File: config.mk
export PLATFORM = ihp-sg13g2
export DESIGN_NAME = seq_div
export DESIGN_NICKNAME = d
export VERILOG_FILES = /design/src/rtl/seq_div.sv
export SDC_FILE = /design/constraint.sdc
export NUM_CORES = 1
export LEC_CHECK = 0
export BUFFER_PORTS_ARGS = -buffer_cell sg13g2_buf_2
export CORE_MARGIN = 22
export CORE_UTILIZATION = 42
export CTS_CLUSTER_SIZE = 6
export DETAILED_ROUTE_END_ITERATION = 10
export HOLD_SLACK_MARGIN = 0.03
export MAX_ROUTING_LAYER = Metal4
export PLACE_DENSITY = 0.64
export SETUP_SLACK_MARGIN = 0.5
export SLEW_MARGIN = 20
export SYNTH_ARGS = -nofsm -noshare
export SYNTH_HDL_FRONTEND = slang
export SYNTH_SLANG_ARGS = --single-unit
File: constraint.sdc
create_clock -name clk -period 5.1 [get_ports clk]
set_clock_uncertainty 0.05 [all_clocks]
set_input_delay 1.53 -clock clk [delete_from_list [all_inputs] [get_ports clk]]
set_output_delay 1.53 -clock clk [all_outputs]
set_load 0.005 [all_outputs]
File: src/rtl/seq_div.sv
// Multi-cycle restoring divider with start/ready handshake and fixed WIDTH+2 cycle latency.
// Define SIGNED_DIV_EN for two's-complement operands; default build is unsigned.
module seq_div #(
  parameter int WIDTH = 16
) (
  input  logic             clk,
  input  logic             rst,
  input  logic             start,
  input  logic [WIDTH-1:0] dividend,
  input  logic [WIDTH-1:0] divisor,
  output logic [WIDTH-1:0] quotient,
  output logic [WIDTH-1:0] remainder,
  output logic             ready,
  output logic             done,
  output logic             div_by_zero
);

  localparam int CW = $clog2(WIDTH);

  typedef enum logic [1:0] {
    S_IDLE = 2'd0,
    S_RUN  = 2'd1,
    S_FIX  = 2'd2,
    S_DONE = 2'd3
  } state_t;

`ifdef SIGNED_DIV_EN
  function automatic logic [WIDTH-1:0] negate(input logic [WIDTH-1:0] x);
    return ~x + {{(WIDTH-1){1'b0}}, 1'b1};
  endfunction
`endif

  state_t           state_q, state_d;
  logic [WIDTH:0]   r_q, r_d;
  logic [WIDTH-1:0] q_q, q_d;
  logic [WIDTH-1:0] d_q, d_d;
  logic [CW-1:0]    count_q, count_d;
  logic             dz_q, dz_d;
  logic [WIDTH-1:0] quotient_q, quotient_d;
  logic [WIDTH-1:0] remainder_q, remainder_d;
  logic             ready_q, ready_d;
  logic             done_q, done_d;
  logic             div_by_zero_q, div_by_zero_d;
`ifdef SIGNED_DIV_EN
  logic             a_neg_q, a_neg_d;
  logic             b_neg_q, b_neg_d;
`endif

  logic [WIDTH+1:0] trial;
  logic [WIDTH-1:0] a_mag;
  logic [WIDTH-1:0] b_mag;
  logic [WIDTH-1:0] q_fix;
  logic [WIDTH-1:0] r_fix;

  // Trial subtraction of the divisor from the left-shifted partial remainder.
  always_comb begin
    trial = {r_q, q_q[WIDTH-1]} - {2'b00, d_q};
  end

  // Operand magnitudes at load and sign correction of the raw result at FIX.
  always_comb begin
`ifdef SIGNED_DIV_EN
    a_mag = dividend[WIDTH-1] ? negate(dividend) : dividend;
    b_mag = divisor[WIDTH-1]  ? negate(divisor)  : divisor;
    q_fix = (a_neg_q ^ b_neg_q) ? negate(q_q) : q_q;
    r_fix = a_neg_q ? negate(r_q[WIDTH-1:0]) : r_q[WIDTH-1:0];
`else
    a_mag = dividend;
    b_mag = divisor;
    q_fix = q_q;
    r_fix = r_q[WIDTH-1:0];
`endif
  end

  // Next-state and datapath control.
  always_comb begin
    state_d       = state_q;
    r_d           = r_q;
    q_d           = q_q;
    d_d           = d_q;
    count_d       = count_q;
    dz_d          = dz_q;
    quotient_d    = quotient_q;
    remainder_d   = remainder_q;
    div_by_zero_d = div_by_zero_q;
`ifdef SIGNED_DIV_EN
    a_neg_d       = a_neg_q;
    b_neg_d       = b_neg_q;
`endif
    case (state_q)
      S_IDLE, S_DONE: begin
        if (start) begin
          state_d       = S_RUN;
          r_d           = {(WIDTH+1){1'b0}};
          q_d           = a_mag;
          d_d           = b_mag;
          count_d       = {CW{1'b0}};
          dz_d          = (divisor == {WIDTH{1'b0}});
          div_by_zero_d = 1'b0;
`ifdef SIGNED_DIV_EN
          a_neg_d       = dividend[WIDTH-1];
          b_neg_d       = divisor[WIDTH-1];
`endif
        end else begin
          state_d = S_IDLE;
        end
      end
      S_RUN: begin
        if (trial[WIDTH+1]) begin
          r_d = {r_q[WIDTH-1:0], q_q[WIDTH-1]};
          q_d = {q_q[WIDTH-2:0], 1'b0};
        end else begin
          r_d = trial[WIDTH:0];
          q_d = {q_q[WIDTH-2:0], 1'b1};
        end
        count_d = count_q + CW'(1);
        if (count_q == CW'(WIDTH-1)) begin
          state_d = S_FIX;
        end else begin
          state_d = S_RUN;
        end
      end
      S_FIX: begin
        // With a zero divisor every step succeeds, so R ends up holding |dividend|
        // and r_fix already reproduces the raw dividend bits.
        quotient_d    = dz_q ? {WIDTH{1'b1}} : q_fix;
        remainder_d   = r_fix;
        div_by_zero_d = dz_q;
        state_d       = S_DONE;
      end
      default: begin
        state_d = S_IDLE;
      end
    endcase
    ready_d = (state_d == S_IDLE) || (state_d == S_DONE);
    done_d  = (state_d == S_DONE);
  end

  // State and output registers with synchronous reset.
  always_ff @(posedge clk) begin
    if (rst) begin
      state_q       <= S_IDLE;
      r_q           <= {(WIDTH+1){1'b0}};
      q_q           <= {WIDTH{1'b0}};
      d_q           <= {WIDTH{1'b0}};
      count_q       <= {CW{1'b0}};
      dz_q          <= 1'b0;
      quotient_q    <= {WIDTH{1'b0}};
      remainder_q   <= {WIDTH{1'b0}};
      ready_q       <= 1'b1;
      done_q        <= 1'b0;
      div_by_zero_q <= 1'b0;
`ifdef SIGNED_DIV_EN
      a_neg_q       <= 1'b0;
      b_neg_q       <= 1'b0;
`endif
    end else begin
      state_q       <= state_d;
      r_q           <= r_d;
      q_q           <= q_d;
      d_q           <= d_d;
      count_q       <= count_d;
      dz_q          <= dz_d;
      quotient_q    <= quotient_d;
      remainder_q   <= remainder_d;
      ready_q       <= ready_d;
      done_q        <= done_d;
      div_by_zero_q <= div_by_zero_d;
`ifdef SIGNED_DIV_EN
      a_neg_q       <= a_neg_d;
      b_neg_q       <= b_neg_d;
`endif
    end
  end

  assign quotient    = quotient_q;
  assign remainder   = remainder_q;
  assign ready       = ready_q;
  assign done        = done_q;
  assign div_by_zero = div_by_zero_q;

endmodule

Word level (Yosys, flattened, before mapping)
Cells that the tools add are included.

Bits in registers: 91. Bits in latches: 0. Memory bits (writable): 0. Bits in read-only memories: 0. Bits of input ports: 35. Output and inout bits: 35. Logic and storage cells: 43. Memories kept: 0.

Add/subtract/negate cells: 2. Multipliers: 0. Div/mod/pow operators: 0. Magnitude comparators: 0. Equality and inequality tests: 6. Shifts and indexed selects: 0. Muxes and demuxes: 14. Bitwise gates (word level): 0. Reduce and logical (&&, ||, !) cells: 10.

Operator list (count): $mux W17 (2); $pmux W17 S2 (1); $mux W16 (2); $pmux W16 S2 (1); $sub A18 B16 Y18 (1); $logic_not A16 Y1 (1); $pmux W4 S2 (1); $eq A2 B2 Y1 const B (3); $pmux W2 S3 (1); $reduce_and A2 Y1 (3); $add A4 B1 Y4 const B (1); $eq A4 B4 Y1 const B (1); $logic_not A2 Y1 (2); $mux W4 (1); $reduce_bool A2 Y1 (2); $mux W1 (3); $eq A2 B1 Y1 const B (1); $mux W2 (1); $ne A2 B2 Y1 const B (1); $pmux W1 S2 (1); $reduce_or A2 Y1 (1); $logic_or A1 B1 Y1 (1).

Logic depth before layout (Yosys ltp)
Gate-level depths: netlist of run 1.

Depth after elaboration: 5. Gate-level depth with buffers: 12. Gate-level depth less buffers: 10.

Worst setup path after synthesis of run 1
Ideal clock, no wire load.

Kind: input -> register. Start point: input start. End point: register r_q[8]. Library setup time: 0.128 ns. Arrival time: 2.314 ns. Data required time: 4.922 ns. Slack: 2.608 ns. Stages on the path: 7. Buffers on the path: 2. Path through: nand2b_1 a21o_1 buf_1 nor2_1 buf_1 nand2_1 o21ai_1.

Longest elaborated chain between the ends: 2.

Ends and longest elaborated chain: start, declared (RTL line 8) `input logic start,`; $ne A2 B2 Y1 (no source line); $reduce_and A2 Y1 (no source line); end signal, assigned (RTL line 143) `r_q <= {(WIDTH+1){1'b0}};`; end signal, assigned (RTL line 159) `r_q <= r_d;`; end, declared (RTL line 34) `logic [WIDTH:0] r_q, r_d;`.

Every way passes these cells. A chain may end at the register's enable or synchronous reset.

Worst setup path in the final report of run 1
Start point: register d_q[0]. End point: register r_q[8].

Longest elaborated chain between the ends: 3.

Ends and longest elaborated chain: start, declared (RTL line 36) `logic [WIDTH-1:0] d_q, d_d;`; start signal, assigned (RTL line 145) `d_q <= {WIDTH{1'b0}};`; $sub A18 B16 Y18 (RTL line 57) `trial = {r_q, q_q[WIDTH-1]} - {2'b00, d_q};`; $mux W17 (RTL line 109) `if (trial[WIDTH+1]) begin`; $pmux W17 S2 (RTL line 90) `case (state_q)`.

Every way passes these cells.

==> results.py, run 1 <==
metrics = {
    "synth": {
        "netlist_instances": 618,
        "yosysTopAreaCellShare_pct": 48.15,
        "synth_top_area_cell": "dfrbpq_1",
        "syn-cell-area_um2": 9259,
        "ys_types": 32,
        "yosys_warnings": 1,
        "synth_seq_area_share_pct": 48.15,
        "ys_ff_latch": 91,
        "avgSynthCellArea_um2": 14.98,
        "synth.area.top_cells": "dfrbpq_1 48%, nand2_1 7.6%, a21oi_1 6.0%, nor3_1 4.3%, nor2_1 4.1%",
    },
    "critical_path": {
        "cp_max_fo": 8,
        "r2r-end": "r_q[8]",
        "arrival_ps": 2670,
        "worstReg2RegStart": "d_q[0]",
        "r2r_setup_slack_ps": 2540,
        "r2r_cells": 11,
        "path_class": "flop to flop",
        "critPathRequiredTime_ps": 5210,
        "cp-startpoint": "d_q[0]",
        "start_kind": "flop",
        "end_kind": "flop",
    },
    "grt": {
        "grt_max_degree": 17,
        "grt_pass1_vias": 4616,
        "use_metal2_pct": 17.20,
        "busiest_layer": "Metal2",
        "antenna_found_initial": 0,
        "grt.total_usage_pct": 9.295,
        "grt_pass1_wl_um": 28630,
        "gr-total-overflow": 0,
        "grt_use_metal3_pct": 10.29,
        "use_metal4_pct": 0.09798,
    },
    "run_status": {
        "violations": "fanout limit",
        "status": "finished with violations",
    },
    "floorplan": {
        "start_util_pct": 42.35,
        "dieArea_um2": 37050,
        "num_rows": 39,
        "core_area_um2": 21870,
        "die_y_um": 192.5,
        "well_tap_count": 0,
        "num_io_pins": 70,
        "die_w_um": 192.5,
    },
    "timing": {
        "period_needed_ps": 2562,
        "relSlewSlack_pct": 82.65,
        "rsz0062_at_grt": "no",
        "period_share_pct": 50.24,
        "setup_ws_ps": 2538,
        "finalSetupViolCount": 0,
        "worst_slew_pin_slew_ps": 435.1,
        "finalSetupTns_ps": 0,
        "fmax_mhz": 390.3,
        "fanout_violations": 1,
        "hold_viol": 0,
        "maxSlewViolCount": 0,
    },
    "power_and_ir_drop": {
        "ir_worst_vdd_uv": 2942,
        "pwr-share-seq_pct": 50.2,
        "p_leak_nw": 710.3,
        "power.share.clock_pct": 33.2,
        "p_per_area_nw_per_um2": 184.3,
        "p_sw_share_pct": 21.18,
        "p_int_w": 0.001637,
        "p_comb_share_pct": 16.6,
        "switchingPower_w": 0.0004400,
    },
    "clock_network": {
        "clk_latency_ps": 300,
        "cts_made_buffers": 17,
        "clk_pin_slew_ps": 30,
        "h-tree-depth": 4,
        "clockBufferDepth": 2,
        "cts_root_buf": "buf_8",
        "hold_buffers": 0,
        "numClockSinks": 91,
        "cts_resized": 0,
        "cts_setup_buffers": 0,
        "cts_tree": "done",
    },
    "job": {
        "maxCapViolCount": 0,
    },
    "finish": {
        "syn2layout_area_growth_pct": 21.77,
        "final_net_count": 828,
        "diodes": 0,
        "drive_above_1_share_pct": 12.56,
    },
    "route": {
        "ant_nets": 0,
        "metal3_length_um": 7600,
        "post-route-drc-count": 0,
        "routedWlPerCell_um": 22.25,
        "routed-wl-metal4_um": 471,
        "routed_wl_um": 17710,
        "vias": 4421,
        "vias_per_cell": 5.554,
        "first_pass_iters": 4,
        "drt-initial-drc-count": 283,
        "metal2_length_um": 9636,
    },
    "placed_design": {
        "gp_congestion": 0.6375,
        "portBuffers": 69,
        "preCtsSetupSlack_ps": 2311,
        "dpl.hpwl_um": 14150,
    },
    "min_path": {
        "holdPathStages": 2,
        "hold_path_class": "flop to flop",
        "hp-start": "remainder[4]",
        "hold_end": "remainder[4]",
    },
}
## logic make-up (layout without fill, tap and decap cells)
family                    count (synthesis)  in the layout  share of synthesized area [%]
and+or+nand+nor                         286            286                          27.52
xor gates and xnor gates                 26             26                          4.076
muxes                                     3              3                         0.5879
AOI/OAI and AO/OA                       128            128                          13.57
DFF                                      91             91                          48.15
buffers and inverters                    83            171                          6.017
other                                     1             91                        0.07839
## Yosys cell counts
master	n
nor3_2	1
nor3_1	44
mux2_1	3
nor2b_1	15
or3_1	2
xor2_1	5
a221oi_1	6
buf_2	2
xnor2_1	21
dfrbpq_1	91
nor2b_2	1
a21oi_2	1
nor4_1	9
nand3_1	9
and3_1	2
nor4_2	11
a21o_1	4
nand2b_1	18
a21oi_1	61
a22oi_1	24
and4_1	3
inv_1	35
nand2_1	97
buf_1	44
nor2_1	52
nand4_1	2
o21ai_1	32
nand3b_1	6
or2_1	7
buf_4	2
and2_1	7
tiehi	1
## state kept, by name, indices dropped and copies added, names as in the netlist
signal       count
dz_q             1
state_q          2
q_fix           16
r_q             17
remainder       16
count_q          4
div_by_zero      1
quotient        16
d_q             16
ready            1
done             1
## worst max-delay path, stage by stage (launching register included)
cell and delay (ps):
dfrbpq_1 210, nor2b_2 160, a221oi_1 160, o21ai_1 360
a21oi_2 190, nor4_1 240, nor4_2 120, a221oi_1 330
buf_1 300, nor4_2 100, xnor2_1 100, o21ai_1 100
## through the flow
stage | cells | area [µm²] | utilization, % | hold WS (ps) | power [W]
2_1_floorplan | 708 | 9912 | - | 235.5 | 0.001326
3_3_place_gp | 774 | 10500 | 48.01 | 238.7 | 0.001385
3_5_place_dp | 774 | 10500 | 48.01 | 243.0 | 0.001395
4_1_cts | 796 | 11270 | 51.56 | 251.7 | 0.002092
5_1_grt | 796 | 11270 | 51.56 | 266.1 | 0.002162
6_report | 796 | 11270 | 51.56 | 246.7 | 0.002078
## worst max-delay path by stage
| stage | end | depth (start not counted) |
|---|---|---|
| 6_report | r_q[8] | 11 |
| 5_1_grt | r_q[8] | 11 |
| 4_1_cts | r_q[8] | 11 |
| 3_5_place_dp | q_fix[9] | 9 |
| 3_3_place_gp | q_fix[7] | 9 |
| 2_1_floorplan | r_q[8] | 7 |
## routing by layer
layer | up-vias | share of wire, %
Metal4 | 0 | 2.7
Metal2 | 1914 | 54
Metal3 | 91 | 43
Metal1 | 2416 | -
Metal5 | - | 0
## cell type report
type / count / area (µm²)
Fill cell: 1296 / 10590
Sequential cell: 91 / 4458
Multi-Input combinational cell: 443 / 4237
Timing Repair Buffer: 114 / 952.6
Clock buffer: 17 / 749.3
Tie cell: 91 / 660.4
Inverter: 35 / 190.5
Clock inverter: 5 / 27.22
## layout by cell type (no fill, tap or decap), drive strengths merged, types with 3 or more instances in the layout
cell / synthesis / final
buf: 48 / 131
nand2: 97 / 97
dfrbpq: 91 / 91
tiehi: 1 / 91
a21oi: 62 / 62
nor2: 52 / 52
nor3: 45 / 45
inv: 35 / 40
o21ai: 32 / 32
a22oi: 24 / 24
xnor2: 21 / 21
nor4: 20 / 20
nand2b: 18 / 18
nor2b: 16 / 16
nand3: 9 / 9
and2: 7 / 7
or2: 7 / 7
a221oi: 6 / 6
nand3b: 6 / 6
xor2: 5 / 5
a21o: 4 / 4
and4: 3 / 3
mux2: 3 / 3
## power by group through the flow
stage	sequential [W]	combinational (W)	clock [W]
after detailed placement	0.00105	0.000343	0
after global routing	0.00105	0.000385	0.000729
after global placement	0.00105	0.000334	0
final	0.00104	0.000346	0.000689
after floorplan	0.00103	0.000292	0
after CTS	0.00104	0.000344	0.000705
Note: power is estimated with default switching activity, not from simulation.
==> run 2, diff against run 1 <==
PLACE_DENSITY = 0.66   (was 0.64)
clock period = 2.1 ns   (was 5.1 ns; I/O delays follow)
==> run 2 against run 1 <==
Against the previous run: the flow still finishes with violations (fanout limit); wire length rose by 6.8%; total power rose to 2.5 times the previous value; sequential share of layout area fell by 1.9 points; global-route usage rose by 0.50 points; fmax rose by 27%; clock-buffer cell count rose by 9; setup slack got worse by 2500 ps; clock power rose to 2.5 times the previous value; utilization rose by 2.9 points; worst hold slack got worse by 1.1 ps; final area rose by 5.6%.
==> results.py, run 2 (synthesized netlist as in run 1, its figures left out) <==
metrics = {
    "run_status": {
        "status": "finished with violations",
        "violations": "fanout limit",
    },
    "floorplan": {
        "dieArea_um2": 37050,
        "start_util_pct": 42.35,
        "num_io_pins": 70,
        "die_y_um": 192.5,
        "core_area_um2": 21870,
        "die_w_um": 192.5,
        "num_rows": 39,
        "well_tap_count": 0,
    },
    "finish": {
        "fillCellCount": 1289,
        "drive_above_1_share_pct": 15.56,
        "layout_common_cells": "96 x nand2_1, 93 x buf_1, 91 x tiehi",
        "largest_reg_flops": 17,
        "final_core_util_pct": 54.47,
        "diodes": 0,
        "regMostFlops": "r_q",
        "final_common_cell": "nand2_1",
        "syn2layout_area_growth_pct": 28.63,
        "final_net_count": 878,
    },
    "critical_path": {
        "critPathRequiredTime_ps": 2220,
        "r2r_setup_slack_ps": 80,
        "path_class": "flop to flop",
        "start_kind": "flop",
        "cp_max_fo": 3,
        "end_kind": "flop",
        "arrival_ps": 2140,
    },
    "power_and_ir_drop": {
        "p_per_area_nw_per_um2": 444.8,
        "ir_worst_vdd_uv": 6749,
        "p_leak_nw": 672.8,
    },
    "timing": {
        "relSlewSlack_pct": 85.08,
        "finalSetupViolCount": 0,
        "fanout_violations": 1,
        "fmax_mhz": 494.6,
        "rsz0062_at_grt": "yes",
        "worst_slew_pin_slew_ps": 374.1,
        "maxSlewViolCount": 0,
        "period_needed_ps": 2022,
        "hold_viol": 0,
        "period_share_pct": 96.28,
        "finalSetupTns_ps": 0,
    },
    "route": {
        "vias_per_cell": 5.409,
        "vias": 4625,
        "routedWlPerCell_um": 22.11,
        "post-route-drc-count": 0,
        "drt-initial-drc-count": 219,
        "ant_nets": 0,
        "first_pass_iters": 4,
        "routed_wl_um": 18910,
    },
    "grt": {
        "grt_max_degree": 17,
        "grt_pass1_wl_um": 30000,
        "grt_pass1_vias": 4776,
        "gr-total-overflow": 0,
        "grt.total_usage_pct": 9.792,
        "antenna_found_initial": 0,
    },
    "clock_network": {
        "clockBufferDepth": 2,
        "clk_latency_ps": 300,
        "cts_root_buf": "buf_8",
        "numClockSinks": 91,
        "h-tree-depth": 4,
        "cts_made_buffers": 17,
        "cts_tree": "done",
        "clk_pin_slew_ps": 30,
        "hold_buffers": 0,
    },
    "placed_design": {
        "portBuffers": 69,
        "dpl.hpwl_um": 14900,
        "gp_congestion": 0.6657,
    },
    "job": {
        "maxCapViolCount": 0,
    },
    "min_path": {
        "hold_path_class": "flop to flop",
    },
}
[run 2: path summary, 6_finish.rpt]
check          startpoint      endpoint  cells after the start
max                d_q[0]        r_q[9]                     14
min          remainder[1]  remainder[1]                      2
max reg2reg        d_q[0]        r_q[9]                     14
min reg2reg  remainder[1]  remainder[1]                      2
[run 2: area by class of cell]
| class | count | area, µm² | area share [%] |
|---|---|---|---|
| clock buffer | 26 | 814.7 | 6.840 |
| clock inverter | 5 | 27.22 | 0.2285 |
| inverter | 35 | 190.5 | 1.600 |
| multi-input combinational | 443 | 4318 | 36.26 |
| sequential | 91 | 4478 | 37.60 |
| tie | 91 | 660.4 | 5.545 |
| timing repair buffer | 164 | 1421 | 11.93 |
[run 2: worst max-delay path, cell delays in order (launching register included)]
cell and delay, ps:
dfrbpq_2 190, nor2b_2 90, a221oi_1 230, buf_1 120, buf_1 70, buf_1 60, buf_1 80, nor2_1 40
o21ai_1 150, nor3_1 90, a221oi_1 200, xnor2_1 170, mux2_1 190, a221oi_1 90, nand3_1 80
[run 2: report_power, final]
part           switching, W  internal [W]
logic              0.000552      0.000473
clock network      0.000555       0.00119
registers         0.0000577       0.00246
[run 2: metal layers]
metal   share of wire [%]  vias up  wire, µm  track usage [%]
Metal2                 50     1999      9482            16.94
Metal4                3.0        0       572                0
Metal5                  0        -         0                -
Metal3                 47       88      8851            11.82
Metal1                  -     2538         -                -
[run 2: per-stage QoR]
stage	total power (W)	setup slack [ps]	hold slack, ps	area, µm²	std cells
2_1_floorplan	0.003213	244.0	235.5	9968	708
3_3_place_gp	0.003423	77.25	236.9	10790	800
3_5_place_dp	0.003450	-20.52	241.3	10790	800
4_1_cts	0.005320	136.9	250.7	11880	853
5_1_grt	0.005511	-31.04	266.6	11910	855
6_report	0.005297	78.08	245.6	11910	855
[run 2: timing repair]
| item | CTS | global route |
|---|---|---|
| pin swaps | 32 | 16 |
| setup buffers | 22 | 2 |
| endpoints found under the setup margin | 18 | 28 |
| resized for setup | 15 | 5 |
==> run 3, diff against run 2 <==
clock period = 1.79 ns   (was 2.1 ns; I/O delays follow)
==> run 3 against run 2 <==
Against the previous run: the flow finishes with violations (fanout limit, setup timing); final area increased by 3.5%; largest cell class unchanged; critical path type unchanged; register-to-register slack got worse by 370 ps; fmax decreased by 2.7%; largest power group unchanged; non-clock buffer count increased by 47.
==> results.py, run 3 (synthesized netlist as in run 1, its figures left out) <==
metrics = {
    "critical_path": {
        "worstReg2RegStart": "d_q[6]",
        "path_class": "flop to flop",
        "r2r_cells": 11,
        "r2r_setup_slack_ps": -290,
        "end_kind": "flop",
        "arrival_ps": 2190,
        "cp_max_fo": 8,
        "critPathRequiredTime_ps": 1900,
        "r2r-end": "r_q[8]",
        "start_kind": "flop",
    },
    "floorplan": {
        "die_y_um": 192.5,
        "start_util_pct": 42.35,
        "num_io_pins": 70,
        "num_rows": 39,
        "dieArea_um2": 37050,
        "core_area_um2": 21870,
        "well_tap_count": 0,
        "die_w_um": 192.5,
    },
    "clock_network": {
        "cts_tree": "done",
        "clk_latency_ps": 300,
        "cts_made_buffers": 17,
        "cts_root_buf": "buf_8",
        "numClockSinks": 91,
        "clockBufferDepth": 2,
        "clk_pin_slew_ps": 30,
        "hold_buffers": 0,
        "h-tree-depth": 4,
    },
    "finish": {
        "regMostFlops": "r_q",
        "drive_above_1_share_pct": 18.07,
        "final_core_util_pct": 56.36,
        "diodes": 0,
        "syn2layout_area_growth_pct": 33.10,
        "largest_reg_flops": 17,
        "final_net_count": 925,
        "layout_common_cells": "119 x buf_1, 95 x nand2_1, 94 x buf_2",
        "final_common_cell": "buf_1",
    },
    "route": {
        "drt-initial-drc-count": 331,
        "first_pass_iters": 5,
        "metal2_length_um": 10580,
        "routed_wl_um": 20150,
        "post-route-drc-count": 0,
        "routed-wl-metal4_um": 753,
        "routedWlPerCell_um": 22.34,
        "metal3_length_um": 8815,
        "vias_per_cell": 5.494,
        "ant_nets": 0,
        "vias": 4956,
    },
    "power_and_ir_drop": {
        "p_comb_share_pct": 21.2,
        "ir_worst_vdd_uv": 22370,
        "p_sw_share_pct": 22.38,
        "pwr-share-seq_pct": 46.5,
        "p_leak_nw": 660.5,
        "totalPowerFinal_w": 0.006353,
        "p_per_area_nw_per_um2": 515.5,
        "power.share.clock_pct": 32.3,
        "p_int_w": 0.004930,
        "switchingPower_w": 0.001422,
    },
    "job": {
        "maxCapViolCount": 0,
    },
    "timing": {
        "fanout_violations": 1,
        "whs_ps": 243.8,
        "setup_ws_ps": -288.5,
        "period_share_pct": 116.1,
        "period_needed_ps": 2079,
        "relSlewSlack_pct": 86.07,
        "maxSlewViolCount": 0,
        "hold_viol": 0,
        "fmax_mhz": 481.1,
        "finalSetupViolCount": 18,
        "rsz0062_at_grt": "yes",
        "worst_slew_pin_slew_ps": 349.2,
    },
    "placed_design": {
        "preCtsSetupSlack_ps": -312.0,
        "dpl.hpwl_um": 15770,
        "portBuffers": 69,
        "gp_congestion": 0.6520,
    },
    "grt": {
        "gr-total-overflow": 0,
        "grt_pass1_wl_um": 31180,
        "grt_max_degree": 17,
        "grt.total_usage_pct": 10.24,
        "grt_pass1_vias": 4993,
        "antenna_found_initial": 0,
    },
    "min_path": {
        "hp-start": "remainder[13]",
        "holdPathStages": 2,
        "hold_end": "remainder[13]",
        "hold_path_class": "flop to flop",
    },
    "run_status": {
        "status": "finished with violations",
        "violations": "fanout limit, setup timing",
    },
}
[run 3: cell count changes in the layout (fill, tap and decap cells not counted), sizes merged]
| cell | previous run | this run |
|---|---|---|
| buf | 190 | 237 |
[run 3: critical path, cell delays in order (launching register included)]
cell and delay (ps):
dfrbpq_2 200, nor2b_2 140, o21ai_1 120, o21ai_1 200
a21oi_2 180, nor4_2 190, nor4_2 90, a221oi_1 290
buf_4 230, nor4_2 50, xnor2_1 110, o21ai_1 100
[run 3: repair_timing]
item                       in CTS  in global routing
pin swaps                      29                 16
resized for setup              28                 16
setup buffers                  19                 10
gates cloned                    0                  0
setup endpoints to repair      51                 61
[run 3: per-stage QoR]
step | area (µm²) | TNS [ps] | cells
3_3_place_gp | 11100 | -2242 | 842
2_1_floorplan | 9977 | -653.6 | 708
6_report | 12320 | -4173 | 902
5_1_grt | 12320 | -6266 | 902
3_5_place_dp | 11100 | -4403 | 842
4_1_cts | 12200 | -2716 | 892
[run 3: area by class of cell]
type,count,area (µm²)
clock buffers,26,814.7
clock inverters,5,27.22
fillers,1230,9542
inverters,35,190.5
multi-input cells,443,4369
flip-flops and latches,91,4473
tie cells,91,660.4
repair buffers,211,1789
[run 3: power groups by stage]
stage	clock network [W]	logic (W)	registers [W]
2_1_floorplan	0	0.000824	0.00295
3_3_place_gp	0	0.00112	0.00297
3_5_place_dp	0	0.00116	0.00297
4_1_cts	0.00209	0.00129	0.00295
5_1_grt	0.00217	0.00145	0.00296
6_report	0.00205	0.00135	0.00295
[run 3: how the worst max path moves through the flow]
stage / start / endpoint / slack (ps) / cells after the start
after global routing: r_q[0] / r_q[9] / -410 / 13
after CTS: r_q[0] / r_q[9] / -220 / 11
final: d_q[6] / r_q[8] / -290 / 11
after global placement: r_q[0] / r_q[9] / -260 / 11
after floorplan: d_q[0] / r_q[0] / -70 / 11
after detailed placement: r_q[8] / r_q[8] / -310 / 11
[run 3: layer usage]
metal / part of all wire (%) / global-route usage, % / up-vias
Metal1: - / - / 2627
Metal2: 53 / 18.44 / 2170
Metal3: 44 / 11.80 / 159
Metal4: 3.7 / 0.02449 / 0
Metal5: 0 / - / -
